[config.mk]
export PLATFORM = ihp-sg13g2
export DESIGN_NAME = csi2_pkt_parser
export DESIGN_NICKNAME = d
export VERILOG_FILES = /design/src/rtl/csi2_pkt_parser.sv
export SDC_FILE = /design/constraint.sdc
export NUM_CORES = 1
export LEC_CHECK = 0
export BUFFER_PORTS_ARGS = -buffer_cell sg13g2_buf_2
export CAP_MARGIN = 20
export CORE_MARGIN = 20
export CORE_UTILIZATION = 55
export CTS_CLUSTER_SIZE = 5
export DETAILED_ROUTE_END_ITERATION = 6
export PLACE_DENSITY_LB_ADDON = 0.3
export RECOVER_POWER = 100
export SYNTH_ARGS = -nofsm -noshare
export SYNTH_HDL_FRONTEND = slang
export SYNTH_SLANG_ARGS = --single-unit
[constraint.sdc]
create_clock -name clk_i -period 2.3 [get_ports clk_i]
set_input_delay 0.23 -clock clk_i [delete_from_list [all_inputs] [get_ports clk_i]]
set_output_delay 0.23 -clock clk_i [all_outputs]
set_load 0.01 [all_outputs]
[src/rtl/csi2_pkt_parser.sv]
`default_nettype none
// +--------------------------------------------------------------------------+
// | Module   : csi2_pkt_parser                                               |
// | Purpose  : CSI-2 packet parser behind the D-PHY slave. It decodes and    |
// |            ECC-checks the packet header, strips the payload CRC, and     |
// |            forwards payload words with byte enables and a last flag.     |
// |            eop_o re-arms the D-PHY slave word alignment.                 |
// | Ports    : clk_i, rst_n_i       byte clock, async active-low reset        |
// |            data_i, valid_i      32-bit mapped word stream (byte0=[7:0])   |
// |            hdr_valid_o, vc_o, dt_o, wc_o, short_pkt_o   header outputs   |
// |            tdata_o, tkeep_o, tvalid_o, tlast_o  payload (no backpressure)|
// |            eop_o, ecc_err_o, ecc_corr_o         status pulses            |
// | Options  : `define CSI2_ECC_CORRECT_EN enables single-bit header         |
// |            correction; without it ecc_corr_o is constant 0.              |
// | Revision : 1.0  initial release                                          |
// +--------------------------------------------------------------------------+
module csi2_pkt_parser #(
  parameter int         VC_FILTER_EN = 0,
  parameter logic [1:0] VC_ID        = 2'd0
) (
  input  logic        clk_i,
  input  logic        rst_n_i,
  input  logic [31:0] data_i,
  input  logic        valid_i,
  output logic        hdr_valid_o,
  output logic [1:0]  vc_o,
  output logic [5:0]  dt_o,
  output logic [15:0] wc_o,
  output logic        short_pkt_o,
  output logic [31:0] tdata_o,
  output logic [3:0]  tkeep_o,
  output logic        tvalid_o,
  output logic        tlast_o,
  output logic        eop_o,
  output logic        ecc_err_o,
  output logic        ecc_corr_o
);

  typedef enum logic [1:0] {
    ST_IDLE    = 2'd0,
    ST_PAYLOAD = 2'd1,
    ST_CRC     = 2'd2
  } state_t;

  // Parity-check column of each header bit in the CSI-2 Hamming code.
  function automatic logic [5:0] ecc_col(input logic [4:0] idx);
    case (idx)
      5'd0:  ecc_col = 6'h07;  5'd1:  ecc_col = 6'h0B;  5'd2:  ecc_col = 6'h0D;
      5'd3:  ecc_col = 6'h0E;  5'd4:  ecc_col = 6'h13;  5'd5:  ecc_col = 6'h15;
      5'd6:  ecc_col = 6'h16;  5'd7:  ecc_col = 6'h19;  5'd8:  ecc_col = 6'h1A;
      5'd9:  ecc_col = 6'h1C;  5'd10: ecc_col = 6'h23;  5'd11: ecc_col = 6'h25;
      5'd12: ecc_col = 6'h26;  5'd13: ecc_col = 6'h29;  5'd14: ecc_col = 6'h2A;
      5'd15: ecc_col = 6'h2C;  5'd16: ecc_col = 6'h31;  5'd17: ecc_col = 6'h32;
      5'd18: ecc_col = 6'h34;  5'd19: ecc_col = 6'h38;  5'd20: ecc_col = 6'h1F;
      5'd21: ecc_col = 6'h2F;  5'd22: ecc_col = 6'h37;  5'd23: ecc_col = 6'h3B;
      default: ecc_col = 6'h00;
    endcase
  endfunction

  state_t        state_q, state_d;
  logic [16:0]   rem_q, rem_d;
  logic          pass_q, pass_d;
  logic [1:0]    vc_q, vc_d;
  logic [5:0]    dt_q, dt_d;
  logic [15:0]   wc_q, wc_d;
  logic          short_q, short_d;
  logic          hdr_valid_q, hdr_valid_d;
  logic [31:0]   tdata_q, tdata_d;
  logic [3:0]    tkeep_q, tkeep_d;
  logic          tvalid_q, tvalid_d;
  logic          tlast_q, tlast_d;
  logic          eop_q, eop_d;
  logic          ecc_err_q, ecc_err_d;
  logic          ecc_corr_q, ecc_corr_d;

  logic [23:0]   hdr_raw;
  logic [23:0]   hdr_fix;
  logic [5:0]    ecc_calc;
  logic [5:0]    syn;
  logic          fix_ok;
  logic          hdr_good;
  logic          vc_pass;
  logic          unused_bits;

  assign hdr_raw     = data_i[23:0];
  assign unused_bits = ^data_i[31:30];

  always_comb begin
    ecc_calc = 6'd0;
    for (int i = 0; i < 24; i++) begin
      if (hdr_raw[i]) ecc_calc = ecc_calc ^ ecc_col(5'(i));
    end
  end

  assign syn = data_i[29:24] ^ ecc_calc;

  // A syndrome equal to a data column flips that header bit; a single-bit
  // syndrome means only the ECC field was hit, so the header is intact.
  always_comb begin
    hdr_fix = hdr_raw;
    fix_ok  = 1'b0;
`ifdef CSI2_ECC_CORRECT_EN
    for (int i = 0; i < 24; i++) begin
      if (syn == ecc_col(5'(i))) begin
        hdr_fix[i] = ~hdr_raw[i];
        fix_ok     = 1'b1;
      end
    end
    if ((syn != 6'd0) && ((syn & (syn - 6'd1)) == 6'd0)) fix_ok = 1'b1;
`endif
  end

  assign hdr_good = (syn == 6'd0) || fix_ok;
  assign vc_pass  = (VC_FILTER_EN == 0) || (hdr_fix[7:6] == VC_ID);

  always_comb begin
    state_d     = state_q;
    rem_d       = rem_q;
    pass_d      = pass_q;
    vc_d        = vc_q;
    dt_d        = dt_q;
    wc_d        = wc_q;
    short_d     = short_q;
    tdata_d     = tdata_q;
    tkeep_d     = 4'h0;
    tvalid_d    = 1'b0;
    tlast_d     = 1'b0;
    hdr_valid_d = 1'b0;
    eop_d       = 1'b0;
    ecc_err_d   = 1'b0;
    ecc_corr_d  = 1'b0;
    if (valid_i) begin
      case (state_q)
        ST_IDLE: begin
          if (!hdr_good) begin
            ecc_err_d = 1'b1;
            eop_d     = 1'b1;
          end else begin
            pass_d = vc_pass;
            if (vc_pass) begin
              hdr_valid_d = 1'b1;
              ecc_corr_d  = (syn != 6'd0);
              vc_d        = hdr_fix[7:6];
              dt_d        = hdr_fix[5:0];
              wc_d        = hdr_fix[23:8];
              short_d     = (hdr_fix[5:0] <= 6'h0F);
            end
            if (hdr_fix[5:0] <= 6'h0F) begin
              eop_d = 1'b1;
            end else if (hdr_fix[23:8] != 16'd0) begin
              rem_d   = {1'b0, hdr_fix[23:8]};
              state_d = ST_PAYLOAD;
            end else begin
              state_d = ST_CRC;
            end
          end
        end
        ST_PAYLOAD: begin
          tvalid_d = pass_q;
          if (pass_q) tdata_d = data_i;
          if (rem_q > 17'd4) begin
            tkeep_d = pass_q ? 4'hF : 4'h0;
            rem_d   = rem_q - 17'd4;
          end else begin
            case (rem_q[2:0])
              3'd1:    tkeep_d = 4'h1;
              3'd2:    tkeep_d = 4'h3;
              3'd3:    tkeep_d = 4'h7;
              default: tkeep_d = 4'hF;
            endcase
            if (!pass_q) tkeep_d = 4'h0;
            tlast_d = pass_q;
            // Both CRC bytes fit behind the last payload byte in this word.
            if (rem_q <= 17'd2) begin
              eop_d   = 1'b1;
              state_d = ST_IDLE;
            end else begin
              state_d = ST_CRC;
            end
          end
        end
        ST_CRC: begin
          eop_d   = 1'b1;
          state_d = ST_IDLE;
        end
        default: state_d = ST_IDLE;
      endcase
    end
  end

  always_ff @(posedge clk_i or negedge rst_n_i) begin
    if (!rst_n_i) begin
      state_q     <= ST_IDLE;
      rem_q       <= 17'd0;
      pass_q      <= 1'b0;
      vc_q        <= 2'd0;
      dt_q        <= 6'd0;
      wc_q        <= 16'd0;
      short_q     <= 1'b0;
      hdr_valid_q <= 1'b0;
      tdata_q     <= 32'd0;
      tkeep_q     <= 4'h0;
      tvalid_q    <= 1'b0;
      tlast_q     <= 1'b0;
      eop_q       <= 1'b0;
      ecc_err_q   <= 1'b0;
      ecc_corr_q  <= 1'b0;
    end else begin
      state_q     <= state_d;
      rem_q       <= rem_d;
      pass_q      <= pass_d;
      vc_q        <= vc_d;
      dt_q        <= dt_d;
      wc_q        <= wc_d;
      short_q     <= short_d;
      hdr_valid_q <= hdr_valid_d;
      tdata_q     <= tdata_d;
      tkeep_q     <= tkeep_d;
      tvalid_q    <= tvalid_d;
      tlast_q     <= tlast_d;
      eop_q       <= eop_d;
      ecc_err_q   <= ecc_err_d;
      ecc_corr_q  <= ecc_corr_d;
    end
  end

  assign hdr_valid_o = hdr_valid_q;
  assign vc_o        = vc_q;
  assign dt_o        = dt_q;
  assign wc_o        = wc_q;
  assign short_pkt_o = short_q;
  assign tdata_o     = tdata_q;
  assign tkeep_o     = tkeep_q;
  assign tvalid_o    = tvalid_q;
  assign tlast_o     = tlast_q;
  assign eop_o       = eop_q;
  assign ecc_err_o   = ecc_err_q;
  assign ecc_corr_o  = ecc_corr_q;

endmodule
`default_nettype wire

# == Yosys cells after proc, flatten, opt, wreduce, memory -nomap -nowiden ==
# Index checks and enable logic that the tools add are counted.
# totals
reg_bits,87
latch_bits,0
ram_bits,0
rom_bits,0
in_bits,35
wordCells,123
n_memories,0
# op_classes
n_addsub,1
multipliers,0
div_mod_pow,0
order_cmp,3
n_eq_ne,10
shifts,0
n_mux,61
bitwise,24
n_reduce_logical,9
# op_table
op,count
two-way mux 6 bit,13
two-way mux 17 bit,4
NOT 3 bit,19
two-way mux 5 bit,7
case mux 17 bit (2 select lines),1
two-way mux 4 bit,8
NOT 5 bit,4
two-way mux 1 bit,19
"greater-than comparator 17 x 3 -> 1 bit, second input constant",1
"<= comparator 17 x 2 -> 1 bit, second input constant",1
"subtractor 17 x 3 -> 17 bit, second input constant",1
nonzero test 16 bit,1
case mux 4 bit (3 select lines),1
two-way mux 2 bit,5
"inequality test 2 bit, second input constant",5
"== test 3 x 2 -> 1 bit, second input constant",2
"<= comparator 6 x 4 -> 1 bit, second input constant",1
zero test 6 bit,1
AND reduction 3 bit,2
AND reduction 6 bit,1
nonzero test 6 bit,1
XOR 6 bit,1
case mux 2 bit (2 select lines),1
AND reduction 4 bit,1
7 further kinds,7

# == Logic depth before layout (Yosys ltp) ==
# Gate-level depths: netlist (run 1).
# logic_depth
ltp_word,52
depth_mapped,11

# == Least setup slack after synthesis (run 1) ==
# Ideal clock, no wire load.
# synth_path
path_kind,input to register
start,in data_i[22]
end,reg rem_q[10]
arrival_ps,1577
path_slack_ps,598
stages,11
path_cell_list,buf_2 xnor2_1 xnor2_1 xnor2_1 xnor2_1 mux2_1 nor4_2 or2_1 buf_4 buf_8 a22oi_1
# synth_via
elab_chain_cells,7
# synth_lines
element,line_no,rtl
start: declaration,23,"input logic [31:0] data_i,"
two-way mux 6 bit,91,if (hdr_raw[i]) ecc_calc = ecc_calc ^ ecc_col(5'(i));
NOT 5 bit (no source line),--,
two-way mux 6 bit,91,
XOR 6 bit,95,assign syn = data_i[29:24] ^ ecc_calc;
zero test 6 bit,113,assign hdr_good = (syn == 6'd0) || fix_ok;
inequality test 2 bit (no source line),--,
AND reduction 6 bit (no source line) *,--,
end signal: assignment,210,rem_q <= rem_d;
end: declaration,61,"logic [16:0] rem_q, rem_d;"
# Every way passes the cells marked *; elsewhere a longest branch is shown, timed or not.
# A chain may end at the register's enable or synchronous reset.

# == Worst setup path after layout (run 1) ==
# layout_path
start,in data_i[21]
end,"reg dt_q[0], in the netlist dt_o[0]"
# layout_via
elab_chain_cells,8
# layout_lines
element,line_no,rtl
two-way mux 6 bit *,91,
NOT 5 bit (no source line),--,
two-way mux 6 bit *,91,
NOT 5 bit (no source line),--,
two-way mux 6 bit *,91,
XOR 6 bit *,95,
zero test 6 bit *,113,
AND reduction 3 bit (no source line) *,--,
end signal: assignment,213,dt_q <= dt_d;
end: declaration,64,"logic [5:0] dt_q, dt_d;"
# Marks and branches as above.

==> metrics.txt, run 1 <==
status complete, but fails checks; violated checks fanout limit; # H-tree levels 4; total power 4.96 mW; Critical R2R Launch rem_q[11]$_DFFE_PN0P_; f_max ~530 MHz; vias per inst 6.12; routed wire length 15.2 mm; Crit-path slowest cell nand2_1; VDD IR-drop max 5.47 mV; R2R Path End rem_q[8]$_DFFE_PN0P_; Post-synth top flop dfrbpq_1; Core Region 14100 um^2; Syn. warnings 1; I/O pin count 102; worst-margin pin slew ~370 ps; R2R Setup Slk 500 ps; Most Crowded Layer GR Metal2; Non-Filler Instances 536; n_taps 0; Worst EP arrival between 2000 and 2500 ps; worst-path fanout max 8; syn_area_per_cell 19.6 um^2; unrepaired setup endpoints after global routing no; top cells by area, synth dfrbpq_1 52%, mux2_1 15%, xnor2_1 7.7%, o21ai_1 3.8%, nand2_1 2.1%; number of global-route vias before repair between 3000 and 4000; Yosys top cell by area dfrbpq_1; HPWL after DPL 12.1 mm; first-pass GRT wire length ~23 mm; clock buffer depth 2; Syn Nets 445; final core occ 64.7%; post-place instance area 8830 um^2; chip width around 160 um; number of fill cells slightly above 700; Hold Startpoint valid_i; Crit. Startpoint data_i[21]; crit share post-route between 80% and 90%; Slew Viols, Final 0; placed cell count 508; Area growth syn-to-layout 13.4%; Slew HR roughly 85%; TritonCTS Sinks 85; Critical Path End Type register; Root Buffer buf_4; Hold Buf Count CTS 0; Pleak 363 nW; Max-Cap Viols 0; DRT Pass-1 Iters 4; Final Hold Viols 0; share of layout cells above drive strength 1 9.70%; drc violations 0; Synth cell types 32; setup TNS 0 ps; row count 31; vias post-DR 3282; Final Cell Area 9140 um^2; max-fanout violation count 1; worst endpoint required time 2510 ps; final net count 562; mapped cell area 8060 um^2; Hold Path Sink eop_o$_DFF_PN0_; Cells after Synth between 400 and 500; Routed Antenna Nets 0; Die Area 25900 um^2; critical path cell sequence buf_1 -> xnor2_1 -> xnor2_1 -> xnor2_1 -> mux2_1 -> mux2_1 -> nor3_1 -> nand2_1 -> buf_1 -> mux2_1; CTS buffer count 17; Post-Place Worst Slack between 200 and 250 ps; Hold WC Path Type in -> reg; peak per-stage delay on the critical path 250 ps; violation count after the first detailed-route iteration approximately 200; Bufs and invs on worst path 2; I/O Buffers 100; hold depth 3; CP startpoint kind input port; Top Family by Delay on Critical Path XOR/XNOR gates; register area share after synthesis 51.7%; top-area cell type share of the netlist area about half; Cell Pwr Density 543 nW/um^2; Ant. Diodes 0; Post-CTS Setup Inserts 0; CTS clk-pin slew, worst paths 30 ps; Final Critical Period 1880 ps; worst skew pair latency 330 ps; Total GRT Usage 8.00%; Worst Skew between 9 and 10 ps; initial antenna violation count 0; GRT Metal3 Usage between 10 and 15%; Hold Slack 71.3 ps; Chip Height 161 um; Metal2 Usage GRT 20.0%; initial cell density of the core 57.1%; total gr overflow 0; Levels on crit path 10; DR WL/cell between 20 and 30 um; type of the worst setup path in -> reg; gpl congestion 0.544; TritonCTS clock tree done; GR Layer Usage Metal4 0.0526%; reg2reg path depth 9; final setup fails 0; PostCTS Resize Cnt 0; #FFs+latches synth 85; final worst setup slack 424 ps; pin count of the biggest net entering global routing 17
-- synth_stat cells, drive strengths merged (7+ instances only) --
master / count
dfrbpq: 85
mux2: 67
xnor2: 43
buf: 38
o21ai: 34
nand2: 23
inv: 18
a22oi: 12
nand3: 12
nand2b: 11
nor2b: 9
nor4: 9
nand4: 8
xor2: 8
nor2: 7
nor3: 7
-- worst max path at each step --
stage | endpoint | slack, ps
after detailed placement | wc_o[14]$_DFFE_PN0P_ | 230
final | dt_o[0]$_DFFE_PN0P_ | 420
after CTS | rem_q[8]$_DFFE_PN0P_ | 550
after global routing | rem_q[4]$_DFFE_PN0P_ | 290
after floorplan | rem_q[10]$_DFFE_PN0P_ | 600
after global placement | dt_o[0]$_DFFE_PN0P_ | 300
-- power breakdown --
group	internal, mW	switching (mW)
clock network	0.538	0.376
logic	0.552	0.574
registers	2.72	0.201
total	3.81	1.15
-- routing by layer --
metal / vias to the layer above / routed length [um]
Metal1: 1703 / -
Metal2: 1507 / 8080
Metal3: 69 / 6770
Metal4: 3 / 360
Metal5: - / 29
-- cell type report --
class / count / area [um^2] / share of cell area, %
tie cells: 1 / 7.26 / 0.0794
repair buffers: 136 / 1050 / 11.4
inverters: 18 / 98.0 / 1.07
clock buffers: 17 / 392 / 4.29
flip-flops and latches: 85 / 4160 / 45.6
multi-input cells: 268 / 3370 / 36.9
clock inverters: 11 / 59.9 / 0.655
-- flip-flops by register name, summed over array words and instances, names as in the netlist --
register,count
ecc_err_o,1
tkeep_o,3
tvalid_o,1
tlast_o,1
tdata_o,32
hdr_valid_o,1
dt_o,6
wc_o,16
state_q,2
rem_q,17
pass_q,1
vc_o,2
eop_o,1
short_pkt_o,1
-- placed cells by master (no fill, tap or decap) --
| cell | synthesis | routed |
|---|---|---|
| xor2_1 | 8 | 8 |
| a22oi_1 | 12 | 12 |
| nand3_1 | 12 | 12 |
| mux2_1 | 67 | 67 |
| and4_1 | 1 | 1 |
| a21o_1 | 3 | 3 |
| buf_4 | 2 | 1 |
| nor3_1 | 5 | 6 |
| buf_1 | 18 | 104 |
| nand3b_1 | 2 | 2 |
| nor2_1 | 7 | 7 |
| buf_2 | 13 | 32 |
| xnor2_1 | 43 | 43 |
| a221oi_1 | 1 | 1 |
| nor4_1 | 7 | 8 |
| or3_1 | 1 | 1 |
| nor4_2 | 2 | 1 |
| buf_8 | 5 | 16 |
| and3_1 | 1 | 1 |
| inv_1 | 18 | 29 |
| nor2b_1 | 8 | 8 |
| dfrbpq_1 | 85 | 85 |
| or2_1 | 2 | 2 |
| a21oi_1 | 4 | 4 |
| tielo | 1 | 1 |
| nor2b_2 | 1 | 1 |
| nor3_2 | 2 | 1 |
| nand2_1 | 23 | 23 |
| o21ai_1 | 34 | 34 |
| nand4_1 | 8 | 8 |
| nand2b_1 | 11 | 11 |
| and2_1 | 3 | 3 |
-- logic make-up (layout without fill, tap and decap cells) --
family          Yosys count  in the layout  share of synthesized area, %
mux                      67             67                          15.1
other cells               1              1                        0.0901
flops                    85             85                          51.7
xor+xnor                 51             51                          9.19
simple gates             96             96                          11.3
compound gates           54             54                          6.55
buf+inv                  56            182                          6.13
-- worst register-to-register path, delay by kind of cell, from the launching register on --
kind / cells / stage delay, ps
DFF: 1 / 210
and+or+nand+nor: 4 / 780
buffers and inverters: 2 / 330
AOI/OAI and AO/OA: 3 / 360
No activity file was read; power rests on OpenSTA's default activity.
==> run 2, diff against run 1 <==
==> constraint.sdc (replaced) <==
create_clock -name clk_i -period 1.9 [get_ports clk_i]
set_input_delay 0.19 -clock clk_i [delete_from_list [all_inputs] [get_ports clk_i]]
set_output_delay 0.19 -clock clk_i [all_outputs]
set_load 0.01 [all_outputs]
==> metrics.txt, run 2 (synthesized netlist as in run 1, its figures left out) <==
Hold Slack 35.9 ps; chip width approximately 160 um; VDD IR-drop max 7.91 mV; DRT Pass-1 Iters 4; Critical R2R Launch rem_q[4]$_DFFE_PN0P_; first-pass GRT wire length roughly 24 mm; power share of the clock group 18.5%; Max-Cap Viols 0; Area growth syn-to-layout 15.4%; sw power between 1 and 1.5 mW; Seq pwr share 58.6%; most common cell after layout, fill and taps aside buf_1; I/O pin count 102; TritonCTS clock tree done; vias post-DR 3420; Hold WC Path Type in -> reg; Final Hold Viols 0; Hold Buf Count CTS 0; Non-Filler Instances 553; final setup fails 0; PostCTS Resize Cnt 0; # H-tree levels 4; Hold Startpoint valid_i; number of global-route vias before repair 3639; gpl congestion 0.543; worst-margin pin slew 273 ps; drc violations 0; final net count 579; worst-path fanout max 6; Comb pwr share 22.9%; worst skew pair latency 330 ps; placed cell count 525; Worst Skew 5.27 ps; Largest register FFs 32; type of the worst setup path in -> reg; clock buffer depth 2; total gr overflow 0; CP startpoint kind input port; Worst EP arrival 1860 ps; HPWL after DPL 12.8 mm; setup TNS 0 ps; vias per inst 6.18; CTS buffer count 17; Sw Ratio a little under a quarter; Routed Antenna Nets 0; max-fanout violation count 1; n_taps 0; unrepaired setup endpoints after global routing no; TritonCTS Sinks 85; status complete, but fails checks; routed wire length 16.0 mm; Slew HR 89.1%; worst endpoint required time 2120 ps; Crit. Startpoint data_i[22]; violation count after the first detailed-route iteration 260; pin count of the biggest net entering global routing 17; Post-CTS Setup Inserts 0; I/O Buffers 100; DR WL/cell between 20 and 30 um; f_max 608 MHz; Slew Viols, Final 0; most frequent cells in the layout 115 x buf_1, 85 x dfrbpq_1, 67 x mux2_1, 43 x xnor2_1; Ant. Diodes 0; Core Region between 10000 and 15000 um^2; violated checks fanout limit; Total GRT Usage about 8.3%; initial cell density of the core 57.1%; initial antenna violation count 0; Chip Height roughly 160 um; Pleak 353 nW; Final Critical Period 1650 ps; share of layout cells above drive strength 1 10.3%; Critical Path End Type register; crit share post-route just under 90%; CTS clk-pin slew, worst paths ~40 ps; Root Buffer buf_4; Die Area 25900 um^2; Cell Pwr Density 651 nW/um^2; Pint between 4 and 5 mW; row count 31
## run 2: changes by cell type in the layout (fill, tap and decap cells not counted)
cell    previous run  this run
buf_1            104       115
buf_4              1         4
buf_8             16        17
nor3_2             1         0
nor3_1             6         7
buf_2             32        34
## run 2: cell type report
type / count / area (um^2)
fill: 708 / 4820
sequential: 85 / 4160
inverter: 18 / 98.0
timing repair buffer: 153 / 1210
clock inverter: 11 / 59.9
multi-input combinational: 268 / 3370
tie: 1 / 7.26
clock buffer: 17 / 392
## run 2: worst max-delay path, cell delays in order
cell,delay (ps)
buf_1,150
xnor2_1,180
buf_1,130
xnor2_1,120
nand2_1,80
mux2_1,130
mux2_1,160
nor3_1,160
nand2_1,90
buf_1,130
buf_1,170
mux2_1,160
## run 2: through the flow
stage	setup slack [ps]	util, %	cell area (um^2)	total power [mW]
CTS	327	67.1	9470	6.21
detailed placement	100	63.9	9020	5.09
global placement	108	63.9	9020	5.03
floorplan	238	-	8060	4.43
global route	86.8	65.9	9300	6.34
finish	255	65.9	9300	6.06
## run 2: metal layers
layer | vias to the layer above | wire, um | GRT usage [%]
Metal5 | - | 0 | 0
Metal4 | 0 | 523 | 0.175
Metal3 | 87 | 7120 | 13.4
Metal2 | 1585 | 8340 | 20.5
Metal1 | 1748 | - | -
## run 2: final timing paths
check	slack [ps]	to	depth (start not counted)
min reg2reg	280	rem_q[16]$_DFFE_PN0P_	2
min in group asynchronous	150	tdata_o[14]$_DFFE_PN0P_	1
max reg2reg	260	rem_q[9]$_DFFE_PN0P_	8
min	40	eop_o$_DFF_PN0_	3
max	250	wc_o[0]$_DFFE_PN0P_	12
max in group asynchronous	1190	rem_q[15]$_DFFE_PN0P_	3
## run 2: power groups by stage
stage          Combinational, mW  Clock [mW]  Sequential, mW
6_report                    1.39        1.12            3.55
4_1_cts                     1.51        1.14            3.56
3_5_place_dp                1.51           0            3.57
5_1_grt                     1.53        1.21            3.60
3_3_place_gp                1.47           0            3.57
2_1_floorplan              0.825           0            3.61
==> run 3, diff against run 2 <==
--- a/config.mk
+++ b/config.mk
@@ -5,14 +5,16 @@
 export SDC_FILE = /design/constraint.sdc
 export NUM_CORES = 1
 export LEC_CHECK = 0
+export ABC_AREA = 1
 export BUFFER_PORTS_ARGS = -buffer_cell sg13g2_buf_2
 export CAP_MARGIN = 20
 export CORE_MARGIN = 20
-export CORE_UTILIZATION = 55
+export CORE_UTILIZATION = 57
 export CTS_CLUSTER_SIZE = 5
 export DETAILED_ROUTE_END_ITERATION = 6
 export PLACE_DENSITY_LB_ADDON = 0.3
 export RECOVER_POWER = 100
+export SLEW_MARGIN = 20
 export SYNTH_ARGS = -nofsm -noshare
 export SYNTH_HDL_FRONTEND = slang
 export SYNTH_SLANG_ARGS = --single-unit
==> metrics.txt, run 3 <==
status complete, but fails checks; violated checks fanout limit; routed wire length 18.8 mm; Area growth syn-to-layout 14.1%; power share of the clock group 17.6%; worst-path fanout max 8; CP startpoint kind input port; worst endpoint required time approximately 2100 ps; worst skew pair latency 330 ps; final net count 777; Cells after Synth 598; total power roughly 6.4 mW; CTS buffer count 17; R2R Path End rem_q[6]$_DFFE_PN0P_; Slew HR 88.9%; Pleak around 350 nW; DR WL/cell 25.1 um; CP Capture Point wc_o[0]$_DFFE_PN0P_; gpl congestion 0.522; Crit. Startpoint data_i[23]; TritonCTS clock tree done; final setup fails 0; row count 32; Comb pwr share 24.6%; critical path cell sequence buf_2 -> xnor2_1 -> xnor2_1 -> xor2_1 -> nand2_1 -> nand2_1 -> nand3_1 -> nor2_2 -> nand2_1 -> nor2b_1 -> buf_8 -> buf_8 -> buf_1 -> buf_2 -> nor2_1 -> a21oi_1; Crit path top cell by count nand2_1; Syn Nets 633; vias post-DR 4351; TritonCTS Sinks 85; Syn. warnings 1; I/O pin count between 100 and 150; share of layout cells above drive strength 1 between 10 and 15%; chip width about 170 um; HPWL after DPL 15.3 mm; initial cell density of the core 59.2%; Cell Pwr Density 629 nW/um^2; violation count after the first detailed-route iteration ~220; Hold Startpoint data_i[31]; VDD IR-drop max slightly above 10 mV; Crit-path slowest cell xnor2_1; Synth cell types 27; register area share after synthesis 46.6%; Pint roughly 4.7 mW; worst-margin pin slew around 280 ps; most frequent cells in the layout 118 x nand2_1, 117 x buf_1, 85 x dfrbpq_1, 73 x nor2_1, 60 x a21oi_1; Worst Skew 2.49 ps; max-fanout violation count 1; CTS clk-pin slew, worst paths 40 ps; number of global-route vias before repair roughly 4400; Total GRT Usage about a tenth; I/O Buffers 100; Worst EP arrival 1930 ps; top cells by area, synth dfrbpq_1 47%, nand2_1 9.1%, xnor2_1 8.0%, a21oi_1 6.0%, nor2_1 5.9%; crit share post-route 90.7%; peak per-stage delay on the critical path ~200 ps; f_max 580 MHz; mapped cell area 8940 um^2; cell with the most instances after synthesis nand2_1; initial antenna violation count 0; Core Region 15100 um^2; Ant. Diodes 0; Slew Viols, Final 0; clock buffer depth 2; Largest register FFs 32; drc violations 0; Synth top cells by count 112 x nand2_1, 85 x dfrbpq_1, 73 x nor2_1; Critical Path End Type register; syn_area_per_cell 14.9 um^2; first-pass GRT wire length 29.1 mm; Routed Antenna Nets 0; pin count of the biggest net entering global routing 17; Root Buffer buf_4; Hold WC Path Type in -> reg; top-area cell type share of the netlist area 46.6%; sw power 1.68 mW; n_taps 0; type of the worst setup path in -> reg; most common cell after layout, fill and taps aside nand2_1; Chip Height approximately 170 um; total gr overflow 0; DRT Pass-1 Iters 4; reg2reg path depth 13; unrepaired setup endpoints after global routing no; Max-Cap Viols 0; Sw Ratio 26.1%; Final Hold Viols 0; R2R Setup Slk 190 ps; Post-synth top flop dfrbpq_1; vias per inst 5.79; #FFs+latches synth 85; Yosys top cell by area dfrbpq_1; Critical R2R Launch rem_q[2]$_DFFE_PN0P_; # H-tree levels 4; Final Critical Period 1720 ps; Die Area between 20000 and 30000 um^2; Seq pwr share 57.8%; Hold Slack 45.5 ps
[run 3: metal layers]
| layer | vias to the layer above | wire length (um) | global-route usage, % |
|---|---|---|---|
| Metal1 | 2253 | - | - |
| Metal2 | 1988 | 9420 | 23.3 |
| Metal3 | 110 | 8750 | 15.6 |
| Metal4 | 0 | 653 | 0.101 |
| Metal5 | - | 0 | 0 |
[run 3: critical path, delay by kind of cell]
family | cells | cell delay (ps)
XOR/XNOR | 3 | 560
AND/OR/NAND/NOR | 7 | 540
AO/OA/AOI/OAI | 1 | 60
buffers and inverters | 5 | 580
[run 3: logic make-up after synthesis]
kind of cell | Yosys count | synth area share (%)
and+or+nand+nor | 282 | 25.8
DFF | 85 | 46.6
buffers and inverters | 79 | 7.35
AOI/OAI and AO/OA | 78 | 8.12
xor gates and xnor gates | 67 | 10.9
muxes | 6 | 1.22
other | 1 | 0.0812
[run 3: per-stage QoR]
step | cell area (um^2) | TNS [ps] | utilization (%) | setup WS [ps] | std cells
detailed placement | 9920 | -712 | 65.7 | -183 | 721
global placement | 9910 | 0 | 65.6 | 160 | 719
floorplan | 8940 | 0 | - | 352 | 598
global route | 10200 | 0 | 67.6 | 19.2 | 751
finish | 10200 | 0 | 67.6 | 177 | 751
CTS | 10400 | 0 | 68.7 | 172 | 749
[run 3: power by group through the flow]
stage	clock (mW)	sequential (mW)	combinational (mW)
6_report	1.13	3.71	1.58
5_1_grt	1.22	3.77	1.78
4_1_cts	1.15	3.73	1.73
3_5_place_dp	0	3.75	1.72
3_3_place_gp	0	3.74	1.66
2_1_floorplan	0	3.80	0.879
[run 3: cell type report]
cell class | instances | area [um^2]
timing repair buffer | 157 | 1240
tie | 1 | 7.26
clock inverter | 11 | 59.9
fill | 805 | 4890
inverter | 47 | 256
clock buffer | 17 | 392
multi-input combinational | 433 | 4080
sequential | 85 | 4160
[run 3: how the worst min path moves through the flow]
stage               depth (start not counted)  slack, ps                      end
floorplan                                   2        270       pass_q$_DFFE_PN0P_
global placement                            2        280    rem_q[11]$_DFFE_PN0P_
detailed placement                          2        290    rem_q[11]$_DFFE_PN0P_
CTS                                         2         30  tdata_o[31]$_DFFE_PN0P_
global route                                2         20  tdata_o[31]$_DFFE_PN0P_
finish                                      2         50  tdata_o[31]$_DFFE_PN0P_
[run 3: repair_timing]
item / in CTS / in global routing
setup endpoints to repair: 0 / 4
gates resized for setup: 0 / 1
hold buffers: 0 / 0
setup buffers: 0 / 2
